### src/rtl/vga2tmds_encoder_if.sv
// Pixel/sync bundle between the VGA timing stage and the TMDS encoder.
//   in_red/in_green/in_blue : 8-bit pixel components
//   in_hsync/in_vsync       : sync levels, carried on blue C0/C1 during blanking
//   in_de                   : 1 = active pixel, 0 = blanking (control token)
//   out_red/green/blue      : 10-bit TMDS symbols (channels 2/1/0)
// master = VGA side (drives pixels), slave = encoder (drives symbols).
interface vga2tmds_encoder_if;
    logic [7:0] in_red;
    logic [7:0] in_green;
    logic [7:0] in_blue;
    logic       in_hsync;
    logic       in_vsync;
    logic       in_de;
    logic [9:0] out_red;
    logic [9:0] out_green;
    logic [9:0] out_blue;

    modport master (
        output in_red, in_green, in_blue, in_hsync, in_vsync, in_de,
        input  out_red, out_green, out_blue
    );

    modport slave (
        input  in_red, in_green, in_blue, in_hsync, in_vsync, in_de,
        output out_red, out_green, out_blue
    );
endinterface

### src/rtl/vga2tmds_encoder.sv
// DVI 1.0 TMDS encoder: three independent 3-stage channel pipelines.
// Ports:
//   clk_pixel      : pixel clock
//   rst_n          : synchronous active-low reset (wins over clk_pixel_ena)
//   clk_pixel_ena  : pipeline advance; every register holds when low
//   bus (slave)    : RGB/hsync/vsync/de in, three 10-bit symbols out
// Lane 0 = blue, lane 1 = green, lane 2 = red.

// One TMDS channel.
//   S1: register data/de/C, count ones of data
//   S2: transition-minimised q_m, ones/zeros of q_m[7:0]
//   S3: DC balance or control token, running disparity
module tmds_lane (
    input  logic       clk,
    input  logic       rst_n,
    input  logic       ena,
    input  logic [7:0] d,
    input  logic       de,
    input  logic [1:0] c,
    output logic [9:0] sym
);
    localparam logic [9:0] TOK_00 = 10'b1101010100;
    localparam logic [9:0] TOK_01 = 10'b0010101011;
    localparam logic [9:0] TOK_10 = 10'b0101010100;
    localparam logic [9:0] TOK_11 = 10'b1010101011;
    localparam logic signed [5:0] CNT_MAX = 6'sd16;
    localparam logic signed [5:0] CNT_MIN = -6'sd16;

    function automatic logic [3:0] ones8(input logic [7:0] v);
        logic [3:0] n;
        n = '0;
        for (int i = 0; i < 8; i++) n = n + {3'b000, v[i]};
        return n;
    endfunction

    // S1
    logic [7:0] d1_q, d1_d;
    logic       de1_q, de1_d;
    logic [1:0] c1_q, c1_d;
    logic [3:0] n1d_q, n1d_d;
    // S2
    logic [8:0] qm_q, qm_d;
    logic       de2_q, de2_d;
    logic [1:0] c2_q, c2_d;
    logic [3:0] n1q_q, n1q_d;
    logic [3:0] n0q_q, n0q_d;
    logic       use_xnor;
    // S3
    logic [9:0]        sym_q, sym_d;
    logic signed [5:0] cnt_q, cnt_d;
    logic signed [5:0] n1s, n0s, diff;

    always_comb begin
        d1_d  = d;
        de1_d = de;
        c1_d  = c;
        n1d_d = ones8(d);
    end

    always_comb begin
        use_xnor = (n1d_q > 4'd4) || ((n1d_q == 4'd4) && !d1_q[0]);
        qm_d     = '0;
        qm_d[0]  = d1_q[0];
        for (int i = 1; i < 8; i++)
            qm_d[i] = use_xnor ? ~(qm_d[i-1] ^ d1_q[i]) : (qm_d[i-1] ^ d1_q[i]);
        qm_d[8]  = ~use_xnor;
        n1q_d    = ones8(qm_d[7:0]);
        n0q_d    = 4'd8 - n1q_d;
        de2_d    = de1_q;
        c2_d     = c1_q;
    end

    // N1/N0 are 0..8, so zero-extending to 6-bit signed is exact.
    assign n1s  = $signed({2'b00, n1q_q});
    assign n0s  = $signed({2'b00, n0q_q});
    assign diff = n1s - n0s;

    always_comb begin
        sym_d = sym_q;
        cnt_d = cnt_q;
        if (!de2_q) begin
            cnt_d = '0;
            case (c2_q)
                2'b00:   sym_d = TOK_00;
                2'b01:   sym_d = TOK_01;
                2'b10:   sym_d = TOK_10;
                default: sym_d = TOK_11;
            endcase
        end else if ((cnt_q == 6'sd0) || (n1q_q == n0q_q)) begin
            sym_d = {~qm_q[8], qm_q[8], qm_q[8] ? qm_q[7:0] : ~qm_q[7:0]};
            cnt_d = qm_q[8] ? (cnt_q + diff) : (cnt_q - diff);
        end else if (((cnt_q > 6'sd0) && (n1q_q > n0q_q)) ||
                     ((cnt_q < 6'sd0) && (n0q_q > n1q_q))) begin
            // Invert to pull the running disparity back toward zero.
            sym_d = {1'b1, qm_q[8], ~qm_q[7:0]};
            cnt_d = cnt_q + (qm_q[8] ? 6'sd2 : 6'sd0) - diff;
        end else begin
            sym_d = {1'b0, qm_q[8], qm_q[7:0]};
            cnt_d = cnt_q - (qm_q[8] ? 6'sd0 : 6'sd2) + diff;
        end
    end

    always_ff @(posedge clk) begin
        if (!rst_n) begin
            d1_q  <= '0;
            de1_q <= 1'b0;
            c1_q  <= '0;
            n1d_q <= '0;
            qm_q  <= '0;
            de2_q <= 1'b0;
            c2_q  <= '0;
            n1q_q <= '0;
            n0q_q <= '0;
            sym_q <= TOK_00;
            cnt_q <= '0;
        end else if (ena) begin
            d1_q  <= d1_d;
            de1_q <= de1_d;
            c1_q  <= c1_d;
            n1d_q <= n1d_d;
            qm_q  <= qm_d;
            de2_q <= de2_d;
            c2_q  <= c2_d;
            n1q_q <= n1q_d;
            n0q_q <= n0q_d;
            sym_q <= sym_d;
            cnt_q <= cnt_d;
        end
    end

    assign sym = sym_q;

    // The algorithm keeps disparity well inside +/-16; leaving that band means a broken update.
    a_cnt_range: assert property (@(posedge clk) disable iff (!rst_n)
        (cnt_q >= CNT_MIN) && (cnt_q <= CNT_MAX));
endmodule

module vga2tmds_encoder #(
    parameter bit c_ctrl_on_blue = 1'b1
) (
    input  logic              clk_pixel,
    input  logic              rst_n,
    input  logic              clk_pixel_ena,
    vga2tmds_encoder_if.slave bus
);
    localparam int NUM_LANES = 3;

    logic [NUM_LANES-1:0][7:0] lane_d;
    logic [NUM_LANES-1:0][1:0] lane_c;
    logic [NUM_LANES-1:0][9:0] lane_sym;

    always_comb begin
        lane_d    = {bus.in_red, bus.in_green, bus.in_blue};
        lane_c    = '0;
        // C1C0 = vsync,hsync on blue only; green/red always send C=00.
        lane_c[0] = c_ctrl_on_blue ? {bus.in_vsync, bus.in_hsync} : 2'b00;
    end

    for (genvar i = 0; i < NUM_LANES; i++) begin : g_lane
        tmds_lane u_lane (
            .clk   (clk_pixel),
            .rst_n (rst_n),
            .ena   (clk_pixel_ena),
            .d     (lane_d[i]),
            .de    (bus.in_de),
            .c     (lane_c[i]),
            .sym   (lane_sym[i])
        );
    end

    assign bus.out_blue  = lane_sym[0];
    assign bus.out_green = lane_sym[1];
    assign bus.out_red   = lane_sym[2];
endmodule

### src/flat_wrapper.sv
// flat-port wrapper written by rule: the top's interface ports become plain ports
module vga2tmds_encoder_flat 
#(
    parameter bit c_ctrl_on_blue = 1'b1
)
  (clk_pixel, rst_n, clk_pixel_ena, bus_in_red, bus_in_green, bus_in_blue, bus_in_hsync, bus_in_vsync, bus_in_de, bus_out_red, bus_out_green, bus_out_blue);
  vga2tmds_encoder_if bus_i ();
  input  logic clk_pixel;
  input  logic rst_n;
  input  logic clk_pixel_ena;
  input wire logic [$bits(bus_i.in_red)-1:0] bus_in_red;
  input wire logic [$bits(bus_i.in_green)-1:0] bus_in_green;
  input wire logic [$bits(bus_i.in_blue)-1:0] bus_in_blue;
  input wire logic [$bits(bus_i.in_hsync)-1:0] bus_in_hsync;
  input wire logic [$bits(bus_i.in_vsync)-1:0] bus_in_vsync;
  input wire logic [$bits(bus_i.in_de)-1:0] bus_in_de;
  output wire logic [$bits(bus_i.out_red)-1:0] bus_out_red;
  output wire logic [$bits(bus_i.out_green)-1:0] bus_out_green;
  output wire logic [$bits(bus_i.out_blue)-1:0] bus_out_blue;
  assign bus_i.in_red = bus_in_red;
  assign bus_i.in_green = bus_in_green;
  assign bus_i.in_blue = bus_in_blue;
  assign bus_i.in_hsync = bus_in_hsync;
  assign bus_i.in_vsync = bus_in_vsync;
  assign bus_i.in_de = bus_in_de;
  assign bus_out_red = bus_i.out_red;
  assign bus_out_green = bus_i.out_green;
  assign bus_out_blue = bus_i.out_blue;
  vga2tmds_encoder #(.c_ctrl_on_blue(c_ctrl_on_blue)) u_core (.clk_pixel(clk_pixel), .rst_n(rst_n), .clk_pixel_ena(clk_pixel_ena), .bus(bus_i));
endmodule
### config.mk
export PLATFORM = ihp-sg13g2
export DESIGN_NAME = vga2tmds_encoder_flat
export DESIGN_NICKNAME = d
export VERILOG_FILES = /design/src/rtl/vga2tmds_encoder_if.sv /design/src/rtl/vga2tmds_encoder.sv /design/src/flat_wrapper.sv
export SDC_FILE = /design/constraint.sdc
export NUM_CORES = 1
export LEC_CHECK = 0
export ABC_AREA = 1
export BUFFER_PORTS_ARGS = -buffer_cell sg13g2_buf_1
export CORE_MARGIN = 20
export CORE_UTILIZATION = 30
export CTS_BUF_LIST = sg13g2_buf_2
export CTS_CLUSTER_DIAMETER = 200
export DETAILED_ROUTE_END_ITERATION = 8
export SETUP_SLACK_MARGIN = 0.2
export SLEW_MARGIN = 15
export SYNTH_ARGS = -nofsm -noshare
export SYNTH_HDL_FRONTEND = slang
export SYNTH_SLANG_ARGS = --single-unit
export TNS_END_PERCENT = 1
### constraint.sdc
create_clock -name clk_pixel -period 2.2 [get_ports clk_pixel]
set_input_delay 0.11 -clock clk_pixel [delete_from_list [all_inputs] [get_ports clk_pixel]]
set_output_delay 0.11 -clock clk_pixel [all_outputs]
set_load 0.1 [all_outputs]
* Yosys cells after proc, flatten, opt, wreduce, memory -nomap -nowiden *
Cells that the tools add are included.

word-level totals
  flip-flop bits (word level) = 141
  input port bits = 30
  output and inout bits = 30
  word-level logic and storage cells = 242

cells by class
  add/sub/neg operators = 66
  magnitude comparators = 15
  equality and inequality tests = 8
  multiplexer cells = 52
  bitwise gates (word level) = 51
  reductions and logical operators = 25

operator list
  cell                  number
  $add A4 B1 Y4         24
  $mux W10              9
  $mux W6               12
  $add A6 B5 Y6         6
  $sub A6 B5 Y6         6
  $pmux W10 S3          1
  $not A1 Y1            27
  $add A3 B1 Y4         6
  $gt A4 B4 Y1          6
  $mux W8               3
  $not A8 Y8            3
  $mux W1               21
  $xor A1 B1 Y1         21
  $add A2 B1 Y3         6
  $add A6 B3 Y6         3
  $gt A6 B1 Y1 const B  3
  $logic_not A6 Y1      3
  $lt A6 B1 Y1 const B  3
  $sub A6 B3 Y6         3
  $sub A4 B4 Y5         3
  $add A1 B1 Y2         6
  $eq A4 B3 Y1 const B  3
  $eq A4 B4 Y1          3
  $gt A4 B3 Y1 const B  3
  other kinds (8)       33

* Longest topological paths before layout *
Gate-level depths: netlist (run 1).

  word-level depth = 24
  mapped depth = 22
  gate-level depth less buffers = 22

* Modules after synthesis *
Synthesis (run 1) repeated with hierarchy kept, for this count alone.

second synthesis, totals
  cell total of the unflattened synthesis = 1412
  area, all modules = 18481.4 um2

modules (own cells, without submodules)
  module                                   instances  cells an instance  area an instance (um2)  sequential area each (um2)
  tmds_lane (u_core.g_lane[0].u_lane ...)  2          467                6141.7                  2400.5
  tmds_lane (u_core.g_lane[2].u_lane)      1          477                6190.7                  2400.5
  vga2tmds_encoder                         1          1                  7.3                     0.0

* Worst setup path after synthesis (run 1) *
No wires, ideal clock.

  kind = reg-to-reg
  start point = register u_core.g_lane[2].u_lane.d1_q[0]
  end point = register u_core.g_lane[2].u_lane.n0q_q[3]
  setup time = 0.124 ns
  arrival time = 1.552 ns
  data required time = 2.076 ns
  slack = 0.524 ns
  stages on the path, launching flop included = 15
  path buffers = 1
  clock period less this slack = 1.676 ns
  path through = dfrbpq_1 > buf_8 > xor2_1 > nand2_2 > nand2_2 > xnor2_1 > nand2_2 > nand3_1 > nand2_2 > xnor2_1 > nor2_2 > nand3_1 > a21oi_2 > nand3_1 > a21oi_2

between the ends
  word-level cells in the longest chain between the ends = 24
  elaborated cells between the ends (all ways) = 32
  those cells by class = add/sub (8); mux (7); bitwise (14); reduce/logical (3)

RTL lines
  item                                                                    RTL line                 text
  from (decl)                                                             vga2tmds_encoder.sv:37   logic [7:0] d1_q, d1_d;
  from (signal assigned)                                                  vga2tmds_encoder.sv:105  d1_q <= '0;
  from (signal assigned)                                                  vga2tmds_encoder.sv:117  d1_q <= d1_d;
  parallel branches: the longest is 22 deep, another holds $add A3 B1 Y4  --
  $add A4 B1 Y4 *                                                         vga2tmds_encoder.sv:32   for (int i = 0; i < 8; i++) n = n + {3'b000, v[i]};
  $sub A4 B4 Y4 *                                                         vga2tmds_encoder.sv:68   n0q_d = 4'd8 - n1q_d;
  to (signal assigned)                                                    vga2tmds_encoder.sv:125  n0q_q <= n0q_d;
  to (decl)                                                               vga2tmds_encoder.sv:46   logic [3:0] n0q_q, n0q_d;

Mark *: on every way between the ends.
A chain may end at the register's enable or synchronous reset.

* Final worst setup path (run 1) *
  start point = register u_core.g_lane[2].u_lane.d1_q[0]
  end point = register u_core.g_lane[2].u_lane.n0q_q[2]

The elaborated chain is that of the path after synthesis.

==> metrics.yaml, run 1 <==
setup_path:
  path_max_fanout: 5
  cp-start-kind: "register"
  r2r_start: "u_core.g_lane[2].u_lane.d1_q[0]$_SDFFE_PN0P_"
  critical_path_class: "reg2reg"
  cp-startpoint: "u_core.g_lane[2].u_lane.d1_q[0]$_SDFFE_PN0P_"
  worstPathRequired_ns: 2.53
  cp.arrival_ns: 2.18
  cp-end-kind: "register"
timing:
  period_minus_slack_ns: 1.853
  worstMarginPinSlew_ns: 0.4484
  setup_viol: 0
  relSlewSlack_pct: 82.12
  maxSlewViolCount: 0
  finalHoldViolCount: 0
  period_share_pct: 84.22
  fanout_violations: 1
  fin_skew_ns: 0.03421
  fin_tns_setup_ns: 0
  rsz0062_at_grt: "true"
  clock.fmax_mhz: 539.7
die:
  die_y_um: 280.8
  die_w_um: 280.8
  ioPinCount: 60
  die-area_mm2: 0.07883
  tap-cell-count: 0
  rows: 62
  core_mm2: 0.05636
  initial_core_util_pct: 30.86
pwr:
  combinationalPowerShare_pct: 46.0
  internal_power_mw: 5.569
  leakagePower_nw: 2329
  pwr_density_cell_mw_per_mm2: 446.9
  worst_ir_drop_vdd_mv: 19.32
  clockPowerShare_pct: 12.3
  swShare_pct: 37.73
  switchingPower_mw: 3.376
  p_seq_share_pct: 41.7
route:
  drtIter0Drc: 376
  avgViaCountPerCell: 5.387
  ant_nets: 0
  drt-total-wl_um: 33610
  vias: 9141
  drt_first_pass_iters: 5
  avgRoutedWirePerCell_um: 19.80
  drc: 0
outcome:
  status: "complete, but fails checks"
  violations: "max-fanout violations"
clock_tree:
  cts_root_buf: "buf_2"
  cts_sinks: 135
  cts_max_path_buffers: 3
  cts_tree: "built"
  htreeDepth: 5
  clk_pin_slew_ns: 0.07
  cts_made_buffers: 49
  clk_latency_ns: 0.45
global_route:
  use_metal4_pct: 0
  grt_usage_pct: 5.549
  gr-max-usage-layer: "Metal2"
  grt_pass1_wl_um: 52970
  first_global_vias: 9073
  gr-total-overflow: 0
  use_metal3_pct: 9.672
  grt_max_degree: 17
  use_metal2_pct: 12.82
  antenna_found_initial: 0
finish:
  final_area_mm2: 0.02002
  diodes: 0
  area_growth_pct: 15.13
  final_cell_mix: "319 x nand2_1, 189 x a21oi_1, 154 x inv_1"
  drive_above_1_share_pct: 6.305
  layout_commonest_cell: "nand2_1"
  layout.nets: 1722
synthesis:
  synth.distinct_cells: 26
  synth_seq_area_share_pct: 38.03
  synth_area_mm2: 0.01739
  syn_area_per_cell_um2: 12.55
  synth_seq_cells: 135
  syn-instance-count: 1386
  ys_warn_count: 1
place:
  dp_hpwl_um: 26680
  gp_congestion: 0.4835
  place_area_mm2: 0.01884
  port_buffers: 59
worst_hold_path:
  worstHoldPathType: "in2reg"
  hp-start: "bus_in_hsync"
flow_run:
  cap_violations: 0
critical path, cell delays in order, from the launching register on:
cell	delay, ns
dfrbpq_1	0.25
xor2_1	0.19
nand2_2	0.09
nand2_2	0.08
xnor2_1	0.10
buf_2	0.12
nand2_2	0.07
nand3_1	0.05
nand2_2	0.09
xnor2_1	0.16
nor2_2	0.10
nand2b_1	0.10
nand2_2	0.06
nor2_2	0.08
inv_1	0.05
nand2_1	0.05
nand2_2	0.05
a21oi_2	0.05
state kept, by name, indices dropped and copies added, names as in the netlist:
name                        flops
u_core.g_lane.u_lane.c1_q       2
u_core.g_lane.u_lane.c2_q       2
u_core.g_lane.u_lane.cnt_q     18
u_core.g_lane.u_lane.d1_q      24
u_core.g_lane.u_lane.de1_q      1
u_core.g_lane.u_lane.de2_q      1
u_core.g_lane.u_lane.n0q_q      9
u_core.g_lane.u_lane.n1d_q     12
u_core.g_lane.u_lane.n1q_q      9
u_core.g_lane.u_lane.qm_q      27
u_core.g_lane.u_lane.sym       30
power groups by stage:
| stage | registers (mW) | clock network (mW) | logic, mW |
|---|---|---|---|
| after CTS | 3.73 | 1.12 | 4.03 |
| after global routing | 3.74 | 1.25 | 4.62 |
| after floorplan | 3.84 | 0 | 3.18 |
| final | 3.73 | 1.10 | 4.12 |
| after global placement | 3.77 | 0 | 3.87 |
| after detailed placement | 3.78 | 0 | 3.98 |
metal layers:
| metal | up-vias | routed length, um |
|---|---|---|
| Metal1 | 5040 | - |
| Metal2 | 3961 | 17410 |
| Metal3 | 140 | 15540 |
| Metal4 | 0 | 658 |
| Metal5 | - | 0 |
through the flow:
step	instances	hold WS (ns)	utilization (%)	total power, mW	worst slack [ns]
6_report	1697	0.2371	35.53	8.947	0.3472
5_1_grt	1697	0.1788	35.53	9.620	0.1097
4_1_cts	1678	0.2099	35.19	8.880	0.2043
3_5_place_dp	1591	0.2704	33.43	7.759	0.2296
3_3_place_gp	1591	0.2662	33.43	7.636	0.2933
2_1_floorplan	1520	0.2142	-	7.027	0.5237
final timing paths:
| kind | end | slack [ns] | cells after the start |
|---|---|---|---|
| max | u_core.g_lane[2].u_lane.n0q_q[2]$_SDFFE_PN0P_ | 0.35 | 17 |
| max reg2reg | u_core.g_lane[2].u_lane.n0q_q[2]$_SDFFE_PN0P_ | 0.35 | 17 |
| min | u_core.g_lane[0].u_lane.c1_q[0]$_SDFFE_PN0P_ | 0.24 | 4 |
| min reg2reg | u_core.g_lane[1].u_lane.cnt_q[0]$_SDFFE_PN0P_ | 0.29 | 2 |
cells by family (layout without fill, tap and decap cells):
group | after synthesis | after routing | synth area share [%]
other | 1 | 135 | 0.04173
AND/OR/NAND/NOR | 582 | 582 | 26.58
flip-flops | 135 | 135 | 38.03
buffers and inverters | 202 | 379 | 7.126
XOR/XNOR | 117 | 117 | 9.765
AO/OA/AOI/OAI | 349 | 349 | 18.45
timing repair:
action                                  4_1_cts  5_1_grt
gates resized for setup                       0       14
endpoints found under the setup margin        0       24
endpoints found under the hold margin        34        0
hold buffers                                 31        0
setup buffers                                 0       19
cell type report:
class	count	area, um^2
fill	3771	36340
multi-input combinational	1048	9573
sequential	135	6619
timing repair buffer	176	1568
tie	135	979.8
inverter	147	800.2
clock buffer	49	444.5
clock inverter	7	38.10
cells in the mapped netlist:
master | instances | area share, %
nor2b_1 | 24 | 1.3
dfrbpq_1 | 135 | 38
tiehi | 1 | 0.042
buf_8 | 2 | 0.27
o21ai_1 | 147 | 7.7
or2_1 | 1 | 0.052
nor4_1 | 3 | 0.19
nand3b_1 | 1 | 0.073
a221oi_1 | 1 | 0.083
xor2_1 | 17 | 1.4
inv_1 | 147 | 4.6
nand2_1 | 328 | 14
buf_4 | 1 | 0.083
nand4_1 | 2 | 0.13
and2_1 | 6 | 0.31
xnor2_1 | 100 | 8.3
buf_1 | 52 | 2.2
nor3_1 | 2 | 0.10
nand2_2 | 29 | 1.8
a21oi_1 | 190 | 9.9
nand2b_1 | 30 | 1.6
nand3_1 | 76 | 4.0
a21oi_2 | 5 | 0.42
a22oi_1 | 6 | 0.37
nor2_1 | 75 | 3.1
nor2_2 | 5 | 0.31
Power figures use the tool's default switching activity.
==> inputs of run 2 (changes only) <==
--- a/config.mk
+++ b/config.mk
@@ -5,7 +5,7 @@
 export SDC_FILE = /design/constraint.sdc
 export NUM_CORES = 1
 export LEC_CHECK = 0
-export ABC_AREA = 1
+export ABC_AREA = 0
 export BUFFER_PORTS_ARGS = -buffer_cell sg13g2_buf_1
 export CORE_MARGIN = 20
 export CORE_UTILIZATION = 30
==> constraint.sdc (replaced) <==
create_clock -name clk_pixel -period 1.5 [get_ports clk_pixel]
set_input_delay 0.075 -clock clk_pixel [delete_from_list [all_inputs] [get_ports clk_pixel]]
set_output_delay 0.075 -clock clk_pixel [all_outputs]
set_load 0.1 [all_outputs]
==> run 2 against run 1 <==
  * The flow finishes with violations (max-fanout violations, negative setup slack)
  * Critical path depth is 6 lower
  * Wire length is 15% higher
  * Sequential power is 42% higher
  * Die area is 7.1% higher
  * Global-route usage is 0.39 points higher
  * Clock skew is 0.015 ns lower
  * Register-to-register slack worse by 0.61 ns
  * Synthesized cell count is 1.1% higher
  * Worst hold slack worse by 0.15 ns
  * Combinational power is 28% higher
  * Synthesized area is 8.3% higher
  * Critical endpoint is now u_core.g_lane[2].u_lane.cnt_q[4]$_SDFFE_PN0P_
==> metrics.yaml, run 2 <==
outcome:
  status: "complete, but fails checks"
  violations: "max-fanout violations, negative setup slack"
synthesis:
  synth_seq_cells: 135  # unchanged
  yosys.area.top_type_share_pct: 35.10  # -2.9 points
  ys_warn_count: 1  # unchanged
  yosys.area.top_type: "dfrbpq_1"
  syn_area_per_cell_um2: 13.45  # +7.2%
  synth_area_mm2: 0.01884  # +8.3%
  synth_top_cells_by_area: "dfrbpq_1 35%, xnor2_1 9.2%, a21oi_1 7.1%"
  synth-main-ff-cell: "dfrbpq_1"
  synth.distinct_cells: 35  # +35%
  synth_seq_area_share_pct: 35.10  # -2.9 points
  yosysMostFrequentCell: "nand2_1"
  yosys-top-cells-count: "182 x nand2_1, 153 x nor2_1, 147 x a21oi_1, 135 x dfrbpq_1, 120 x xnor2_1"
  syn-instance-count: 1401  # +1.1%
pwr:
  switchingPower_mw: 3.800  # +13%
  clockPowerShare_pct: 13.3  # +1.0 points
  worst_ir_drop_vdd_mv: 10.85  # -44%
  combinationalPowerShare_pct: 43.3  # -2.7 points
  p_seq_share_pct: 43.4  # +1.7 points
  leakagePower_nw: 2451  # +5.3%
  finalPower_mw: 12.19  # +36%
  internal_power_mw: 8.385  # +51%
  swShare_pct: 31.18  # -6.5 points
  pwr_density_cell_mw_per_mm2: 520.3  # +16%
finish:
  diodes: 0  # unchanged
  drive_above_1_share_pct: 8.119  # +1.8 points
  final_cells: 1946  # +15%
  layout_commonest_cell: "buf_1"
  area_growth_pct: 24.32
  largest_reg_flops: 30  # unchanged
  nFillCells: 4068  # +7.9%
  final_cell_mix: "388 x buf_1, 175 x nand2_1, 148 x nor2_1"
  multiInputGateArea_mm2: 0.01115  # +16%
  regArea_mm2: 0.006639  # +0.30%
  layout.nets: 1970  # +14%
timing:
  finalHoldViolCount: 0  # unchanged
  setup_viol: 40  # +40
  period_minus_slack_ns: 1.761  # -0.09213 ns
  relSlewSlack_pct: 81.55  # -0.57 points
  clock.fmax_mhz: 568.0  # +5.2%
  period_share_pct: 117.4  # +33 points
  worstMarginPinSlew_ns: 0.4627  # +0.01434 ns
  rsz0062_at_grt: "true"
  fanout_violations: 1  # unchanged
  fin_ws_ns: -0.2607  # -0.6079 ns
  fin_skew_ns: 0.01963  # -0.01458 ns
  maxSlewViolCount: 0  # unchanged
die:
  die_y_um: 290.6  # +3.5%
  die_w_um: 290.6  # +3.5%
  rows: 65  # +4.8%
  die-area_mm2: 0.08445  # +7.1%
  tap-cell-count: 0  # unchanged
  core_mm2: 0.06144  # +9.0%
  initial_core_util_pct: 30.66  # -0.19 points
  ioPinCount: 60  # unchanged
clock_tree:
  cts_sinks: 135  # unchanged
  cts_max_path_buffers: 3  # unchanged
  cts_made_buffers: 49  # unchanged
  htreeDepth: 5  # unchanged
  clk_latency_ns: 0.46  # about the same
  cts_tree: "built"
  cts_root_buf: "buf_2"
  clk_pin_slew_ns: 0.06  # about the same
setup_path:
  reg2reg_depth: 11  # -6
  reg2reg_to: "u_core.g_lane[2].u_lane.cnt_q[4]$_SDFFE_PN0P_"
  cpMostUsedCell: "a221oi_1"
  cp.arrival_ns: 2.11  # -0.07 ns
  worst_path_dominant_cell_family: "compound AO/OA/AOI/OAI gates"
  reg2reg_slack_ns: -0.26  # -0.61 ns
  cp-start-kind: "register"
  critical_path_class: "reg2reg"
  cp-end-kind: "register"
  r2r_start: "u_core.g_lane[2].u_lane.n1q_q[2]$_SDFFE_PN0P_"
  path_max_fanout: 4  # -1
  crit_cells: 11  # -6
  worst-path-buf-inv: 1  # -1
  crit_chain: "buf_2, nand2b_1, nand2_2, a221oi_1, o21ai_1, a221oi_1, or3_1, nand4_1, xnor2_1, mux2_1, and2_1"
  critPathMaxStageDelay_ns: 0.21  # -0.04 ns
  cp_slowest_cell: "dfrbpq_2"
  worstPathRequired_ns: 1.84  # -0.69 ns
global_route:
  grt_usage_pct: 5.939  # +0.39 points
  first_global_vias: 10440  # +15%
  use_metal3_pct: 9.271  # -0.40 points
  gr-total-overflow: 0  # unchanged
  use_metal4_pct: 0  # unchanged
  grt_pass1_wl_um: 62060  # +17%
  gr-max-usage-layer: "Metal2"
  grt_max_degree: 17  # unchanged
  use_metal2_pct: 15.09  # +2.3 points
  antenna_found_initial: 0  # unchanged
route:
  drc: 0  # unchanged
  drt-total-wl_um: 38790  # +15%
  avgRoutedWirePerCell_um: 19.93  # +0.65%
  ant_nets: 0  # unchanged
  drt_first_pass_iters: 7  # +2
  avgViaCountPerCell: 5.462  # +1.4%
  vias: 10630  # +16%
  drtIter0Drc: 546  # +45%
place:
  gp_congestion: 0.4943  # +2.2%
  place_inst: 1847  # +16%
  port_buffers: 59  # unchanged
  dp_hpwl_um: 30720  # +15%
worst_hold_path:
  worst_hold_path.num_cells: 4  # unchanged
  worstHoldPathType: "in2reg"
  hp-start: "clk_pixel_ena"
  min_to: "u_core.g_lane[0].u_lane.cnt_q[3]$_SDFFE_PN0P_"
flow_run:
  cap_violations: 0  # unchanged
-- run 2: cell types whose count changed in the layout (fill, tap and decap cells not counted), moves of 34 or more --
cell / delta
a21oi_1: -55
buf_2: +34
nor2_1: +74
nand2_1: -144
inv_1: -101
buf_1: +248
nand3_1: -41
-- run 2: layout make-up --
type                            instances  area share, %
Multi-Input combinational cell       1102          47.59
Timing Repair Buffer                  468          16.62
Inverter                               49          1.162
Tie cell                              135          4.183
Sequential cell                       135          28.34
Clock inverter                          7         0.1627
Clock buffer                           50          1.937
-- run 2: cell families after synthesis --
kind of cell | Yosys count | share of synthesized area, %
flops | 135 | 35.10
compound gates | 336 | 17.58
mux | 32 | 3.082
buf+inv | 163 | 6.607
simple gates | 572 | 25.11
xor+xnor | 162 | 12.48
other cells | 1 | 0.03852
-- run 2: power groups by stage --
stage          Sequential (mW)  Clock [mW]  Combinational, mW
2_1_floorplan             5.40           0               3.51
3_3_place_gp              5.34           0               4.86
3_5_place_dp              5.35           0               4.96
4_1_cts                   5.28        1.65               5.11
5_1_grt                   5.30        1.83               5.82
6_report                  5.29        1.62               5.28
-- run 2: how the worst max path moves through the flow --
stage | start | end | slack, ns
floorplan | u_core.g_lane[2].u_lane.d1_q[1]$_SDFFE_PN0P_ | u_core.g_lane[2].u_lane.n1q_q[1]$_SDFFE_PN0P_ | -0.35
global placement | u_core.g_lane[1].u_lane.n1q_q[2]$_SDFFE_PN0P_ | u_core.g_lane[1].u_lane.sym[6]$_SDFFE_PN1P_ | -0.24
detailed placement | u_core.g_lane[1].u_lane.n1q_q[2]$_SDFFE_PN0P_ | u_core.g_lane[1].u_lane.sym[6]$_SDFFE_PN1P_ | -0.27
CTS | u_core.g_lane[2].u_lane.d1_q[1]$_SDFFE_PN0P_ | u_core.g_lane[2].u_lane.n0q_q[2]$_SDFFE_PN0P_ | -0.25
global route | u_core.g_lane[2].u_lane.n1q_q[2]$_SDFFE_PN0P_ | u_core.g_lane[2].u_lane.cnt_q[4]$_SDFFE_PN0P_ | -0.42
finish | u_core.g_lane[2].u_lane.n1q_q[2]$_SDFFE_PN0P_ | u_core.g_lane[2].u_lane.cnt_q[4]$_SDFFE_PN0P_ | -0.26
-- run 2: layer usage --
| metal | wire, um | up-vias |
|---|---|---|
| Metal2 | 21220 | 4623 |
| Metal1 | - | 5751 |
| Metal4 | 1234 | 8 |
| Metal5 | 40 | - |
| Metal3 | 16290 | 248 |
-- run 2: tightest hold or removal path: cells and delay by family --
kind	cells	cell delay (ns)
buffers and inverters	2	0.29
AOI/OAI and AO/OA	2	0.14
-- run 2: through the flow --
| stage | worst slack [ns] | hold WS (ns) | instance area [um^2] | setup TNS [ns] | util, % |
|---|---|---|---|---|---|
| after floorplan | -0.3485 | 0.1849 | 19820 | -10.01 | - |
| after global placement | -0.2393 | 0.2535 | 22080 | -6.309 | 35.94 |
| after detailed placement | -0.2709 | 0.2551 | 22080 | -7.975 | 35.94 |
| after CTS | -0.2527 | 0.04758 | 23200 | -5.322 | 37.75 |
| after global routing | -0.4189 | 0.06174 | 23420 | -12.55 | 38.12 |
| final | -0.2607 | 0.08606 | 23420 | -5.217 | 38.12 |
-- run 2: timing repair --
action | CTS | global route
setup buffers | 5 | 9
pin swaps | 42 | 44
hold endpoints to repair | 36 | 0
cloned | 0 | 0
gates resized for setup | 34 | 38
endpoints found under the setup margin | 70 | 75
hold buffers | 28 | 0
==> inputs of run 3 (changes only) <==
--- a/config.mk
+++ b/config.mk
@@ -16,5 +16,6 @@
 export SLEW_MARGIN = 15
 export SYNTH_ARGS = -nofsm -noshare
 export SYNTH_HDL_FRONTEND = slang
+export SYNTH_HIERARCHICAL = 1
 export SYNTH_SLANG_ARGS = --single-unit
 export TNS_END_PERCENT = 1
==> run 3 against run 2 <==
  * The run still ends with max-fanout violations, negative setup slack unresolved
  * Sequential power grew 8.7%
  * Combinational power grew 3%
  * Sequential share of layout area decreased by 0.80 points
  * Clock power increased by 5%
  * Non-clock buffer count increased by 83
  * Maximum frequency up 4.8%
  * Via count rose by 16%
  * Clock skew up 0.0023 ns
  * Worst hold slack better by 0.0058 ns
  * First-iteration DRC count rose by 11%
  * Utilization hardly changed
  * Largest cell class unchanged
==> metrics.yaml, run 3 <==
timing:
  relSlewSlack_pct: 80.54  # -1.0 points
  period_minus_slack_ns: 1.680  # -0.08052 ns
  fanout_violations: 1  # unchanged
  maxSlewViolCount: 0  # unchanged
  worstMarginPinSlew_ns: 0.4879  # +0.02516 ns
  period_share_pct: 112.0  # -5.4 points
  clock.fmax_mhz: 595.2  # +4.8%
  rsz0062_at_grt: "true"
  fin_skew_ns: 0.02191  # +0.002277 ns
  fin_ws_ns: -0.1802  # +0.08052 ns
  setup_viol: 53  # +33%
  fin_tns_setup_ns: -4.035  # +1.182 ns
  finalHoldViolCount: 0  # unchanged
die:
  rows: 69  # +6.2%
  ioPinCount: 60  # unchanged
  core_mm2: 0.06886  # +12%
  die-area_mm2: 0.09270  # +9.8%
  tap-cell-count: 0  # unchanged
  die_w_um: 304.5  # +4.8%
  die_y_um: 304.5  # +4.8%
  initial_core_util_pct: 30.47  # -0.19 points
route:
  drtIter0Drc: 607  # +11%
  avgRoutedWirePerCell_um: 20.29  # +1.8%
  drc: 0  # unchanged
  avgViaCountPerCell: 5.579  # +2.1%
  drt_first_pass_iters: 5  # -2
  ant_nets: 0  # unchanged
  wirelength_metal2_um: 25410  # +20%
  metal4_length_um: 1797  # +46%
  drt-total-wl_um: 44730  # +15%
  dr_wl_metal3_um: 17530  # +7.6%
  vias: 12300  # +16%
place:
  dp_slack_ns: -0.2205  # +0.05035 ns
  place_area_mm2: 0.02453  # +11%
  gp_congestion: 0.4934  # -0.18%
  port_buffers: 59  # unchanged
  dp_hpwl_um: 35180  # +15%
outcome:
  status: "complete, but fails checks"
  violations: "max-fanout violations, negative setup slack"
setup_path:
  crit_chain: "xnor2_1, xnor2_1, nand3_1, buf_1, a21oi_2, or2_1, and2_1, a221oi_1, buf_2, or4_1, nand3_1"
  reg2reg_to: "u_core/g_lane[1].u_lane/n0q_q[2]$_SDFFE_PN0P_"
  cp.arrival_ns: 2.01  # -0.10 ns
  r2r_start: "u_core/g_lane[1].u_lane/d1_q[1]$_SDFFE_PN0P_"
  worstPathRequired_ns: 1.83  # about the same
  path_max_fanout: 4  # unchanged
  worst_path_dominant_cell_family: "simple AND/OR/NAND/NOR gates"
  critPathMaxStageDelay_ns: 0.22  # about the same
  cp_slowest_cell: "xnor2_1"
  cp-start-kind: "register"
  reg2reg_depth: 11  # unchanged
  reg2reg_slack_ns: -0.18  # +0.08 ns
  worst-path-buf-inv: 2  # +1
  cp-end-kind: "register"
  critical_path_class: "reg2reg"
worst_hold_path:
  min_to: "u_core/g_lane[2].u_lane/n1d_q[2]$_SDFFE_PN0P_"
  hp-start: "bus_in_red[5]"
  worst_hold_path.num_cells: 7  # +3
  worstHoldPathType: "in2reg"
finish:
  area_growth_pct: 25.22
  multiInputGateArea_mm2: 0.01246  # +12%
  diodes: 0  # unchanged
  largest_reg_flops: 30  # unchanged
  nFillCells: 4564  # +12%
  final_cell_mix: "433 x buf_1, 199 x nand2_1, 175 x nor2_1"
  layout.nets: 2224  # +13%
  fin_util_pct: 38.16  # +0.039 points
  regArea_mm2: 0.007238  # +9.0%
  drive_above_1_share_pct: 10.43  # +2.3 points
  final_area_mm2: 0.02627  # +12%
  layout_commonest_cell: "buf_1"
synthesis:
  synth_seq_cells: 147  # +8.9%
  syn-instance-count: 1564  # +12%
  yosys.area.top_type_share_pct: 34.32  # -0.78 points
  synth.distinct_cells: 43  # +23%
  ys_warn_count: 7  # +6
  yosysMostFrequentCell: "nand2_1"
  synth_area_mm2: 0.02098  # +11%
  synth-main-ff-cell: "dfrbpq_1"
  synth_top_cells_by_area: "dfrbpq_1 34%, a21oi_1 7.2%, nand2_1 7.1%"
  synth_seq_area_share_pct: 34.32  # -0.78 points
  yosys-top-cells-count: "205 x nand2_1, 181 x nor2_1, 167 x a21oi_1, 147 x dfrbpq_1, 132 x o21ai_1"
  yosys.area.top_type: "dfrbpq_1"
  syn_area_per_cell_um2: 13.42  # -0.24%
global_route:
  gr-total-overflow: 0  # unchanged
  first_global_vias: 12260  # +17%
  grt_pass1_wl_um: 72860  # +17%
  antenna_found_initial: 0  # unchanged
  grt_usage_pct: 6.267  # +0.33 points
  grt_max_degree: 17  # unchanged
clock_tree:
  htreeDepth: 5  # unchanged
  cts_sinks: 147  # +8.9%
  cts_made_buffers: 49  # unchanged
  cts_max_path_buffers: 3  # unchanged
  cts_root_buf: "buf_2"
  cts_tree: "built"
  clk_pin_slew_ns: 0.06  # about the same
  clk_latency_ns: 0.45  # about the same
pwr:
  leakagePower_nw: 2743  # +12%
  pwr_density_cell_mw_per_mm2: 489.7  # -5.9%
  worst_ir_drop_vdd_mv: 10.62  # -2.1%
flow_run:
  cap_violations: 0  # unchanged
==> run 3: cell types whose count changed in the layout (fill, tap and decap cells not counted), moves of 13 or more <==
cell,before,now
a21oi_1,134,150
buf_2,88,122
buf_1,388,433
and2_1,39,24
o21ai_1,114,132
nor2_1,148,175
nand4_1,12,27
nand2_1,175,199
nand3_1,35,48
xnor2_1,120,100
a21o_1,18,34
==> run 3: worst reg2reg max path, stage by stage (launching register included) <==
cell,delay (ns)
dfrbpq_1,0.20
xnor2_1,0.16
xnor2_1,0.22
nand3_1,0.15
buf_1,0.12
a21oi_2,0.10
or2_1,0.11
and2_1,0.10
a221oi_1,0.07
buf_2,0.11
or4_1,0.19
nand3_1,0.04
==> run 3: cells by family after synthesis <==
family                 Yosys count  synth area share [%]
buffers and inverters          177                 7.186
AO/OA/AOI/OAI                  391                 18.62
other                            4                0.1384
XOR/XNOR                       154                 10.65
flip-flops                     147                 34.32
multiplexers                    27                 2.370
AND/OR/NAND/NOR                664                 26.70
==> run 3: layer usage <==
layer	GRT usage [%]	share of wire, %	up-vias
Metal1	-	-	6544
Metal2	16.68	57	5404
Metal3	9.055	39	353
Metal4	0.1421	4.0	0
Metal5	0	0	-
==> run 3: through the flow <==
| stage | total power [mW] | std cells | hold slack [ns] |
|---|---|---|---|
| 6_report | 12.87 | 2205 | 0.09190 |
| 5_1_grt | 13.65 | 2205 | 0.05577 |
| 4_1_cts | 12.72 | 2191 | 0.04335 |
| 3_5_place_dp | 10.77 | 2069 | 0.2520 |
| 3_3_place_gp | 10.65 | 2069 | 0.2563 |
| 2_1_floorplan | 9.188 | 1711 | 0.1808 |
==> run 3: what timing repair did <==
item	in CTS	in global routing
gates resized for setup	64	36
setup endpoints to repair	67	74
setup buffers	30	14
pin swaps	73	59
hold endpoints to repair	33	0
hold buffers	30	0
==> run 3: where the power goes <==
| group | switching, mW | total [mW] | internal, mW |
|---|---|---|---|
| Sequential | 0.149 | 5.75 | 5.60 |
| Clock | 1.03 | 1.70 | 0.671 |
| Combinational | 2.88 | 5.42 | 2.54 |
==> run 3: cell type report <==
class | count | area share [%]
flip-flops and latches | 147 | 27.55
inverters | 58 | 1.250
clock inverters | 13 | 0.2693
clock buffers | 49 | 1.692
tie cells | 151 | 4.171
repair buffers | 551 | 17.64
multi-input cells | 1236 | 47.43
==> run 3: worst max path at each step <==
stage                     slack, ns                                       endpoint                                           from  cells past startpoint
after floorplan               -0.26  u_core/g_lane[0].u_lane/n0q_q[2]$_SDFFE_PN0P_   u_core/g_lane[0].u_lane/d1_q[0]$_SDFFE_PN0P_                     11
after global placement        -0.19  u_core/g_lane[2].u_lane/cnt_q[5]$_SDFFE_PN0P_  u_core/g_lane[2].u_lane/n1q_q[1]$_SDFFE_PN0P_                     10
after detailed placement      -0.22  u_core/g_lane[2].u_lane/cnt_q[5]$_SDFFE_PN0P_  u_core/g_lane[2].u_lane/n1q_q[1]$_SDFFE_PN0P_                     10
after CTS                     -0.13  u_core/g_lane[2].u_lane/cnt_q[5]$_SDFFE_PN0P_  u_core/g_lane[2].u_lane/n1q_q[1]$_SDFFE_PN0P_                     11
after global routing          -0.30  u_core/g_lane[1].u_lane/n0q_q[2]$_SDFFE_PN0P_   u_core/g_lane[1].u_lane/d1_q[4]$_SDFFE_PN0P_                     11
final                         -0.18  u_core/g_lane[1].u_lane/n0q_q[2]$_SDFFE_PN0P_   u_core/g_lane[1].u_lane/d1_q[1]$_SDFFE_PN0P_                     11
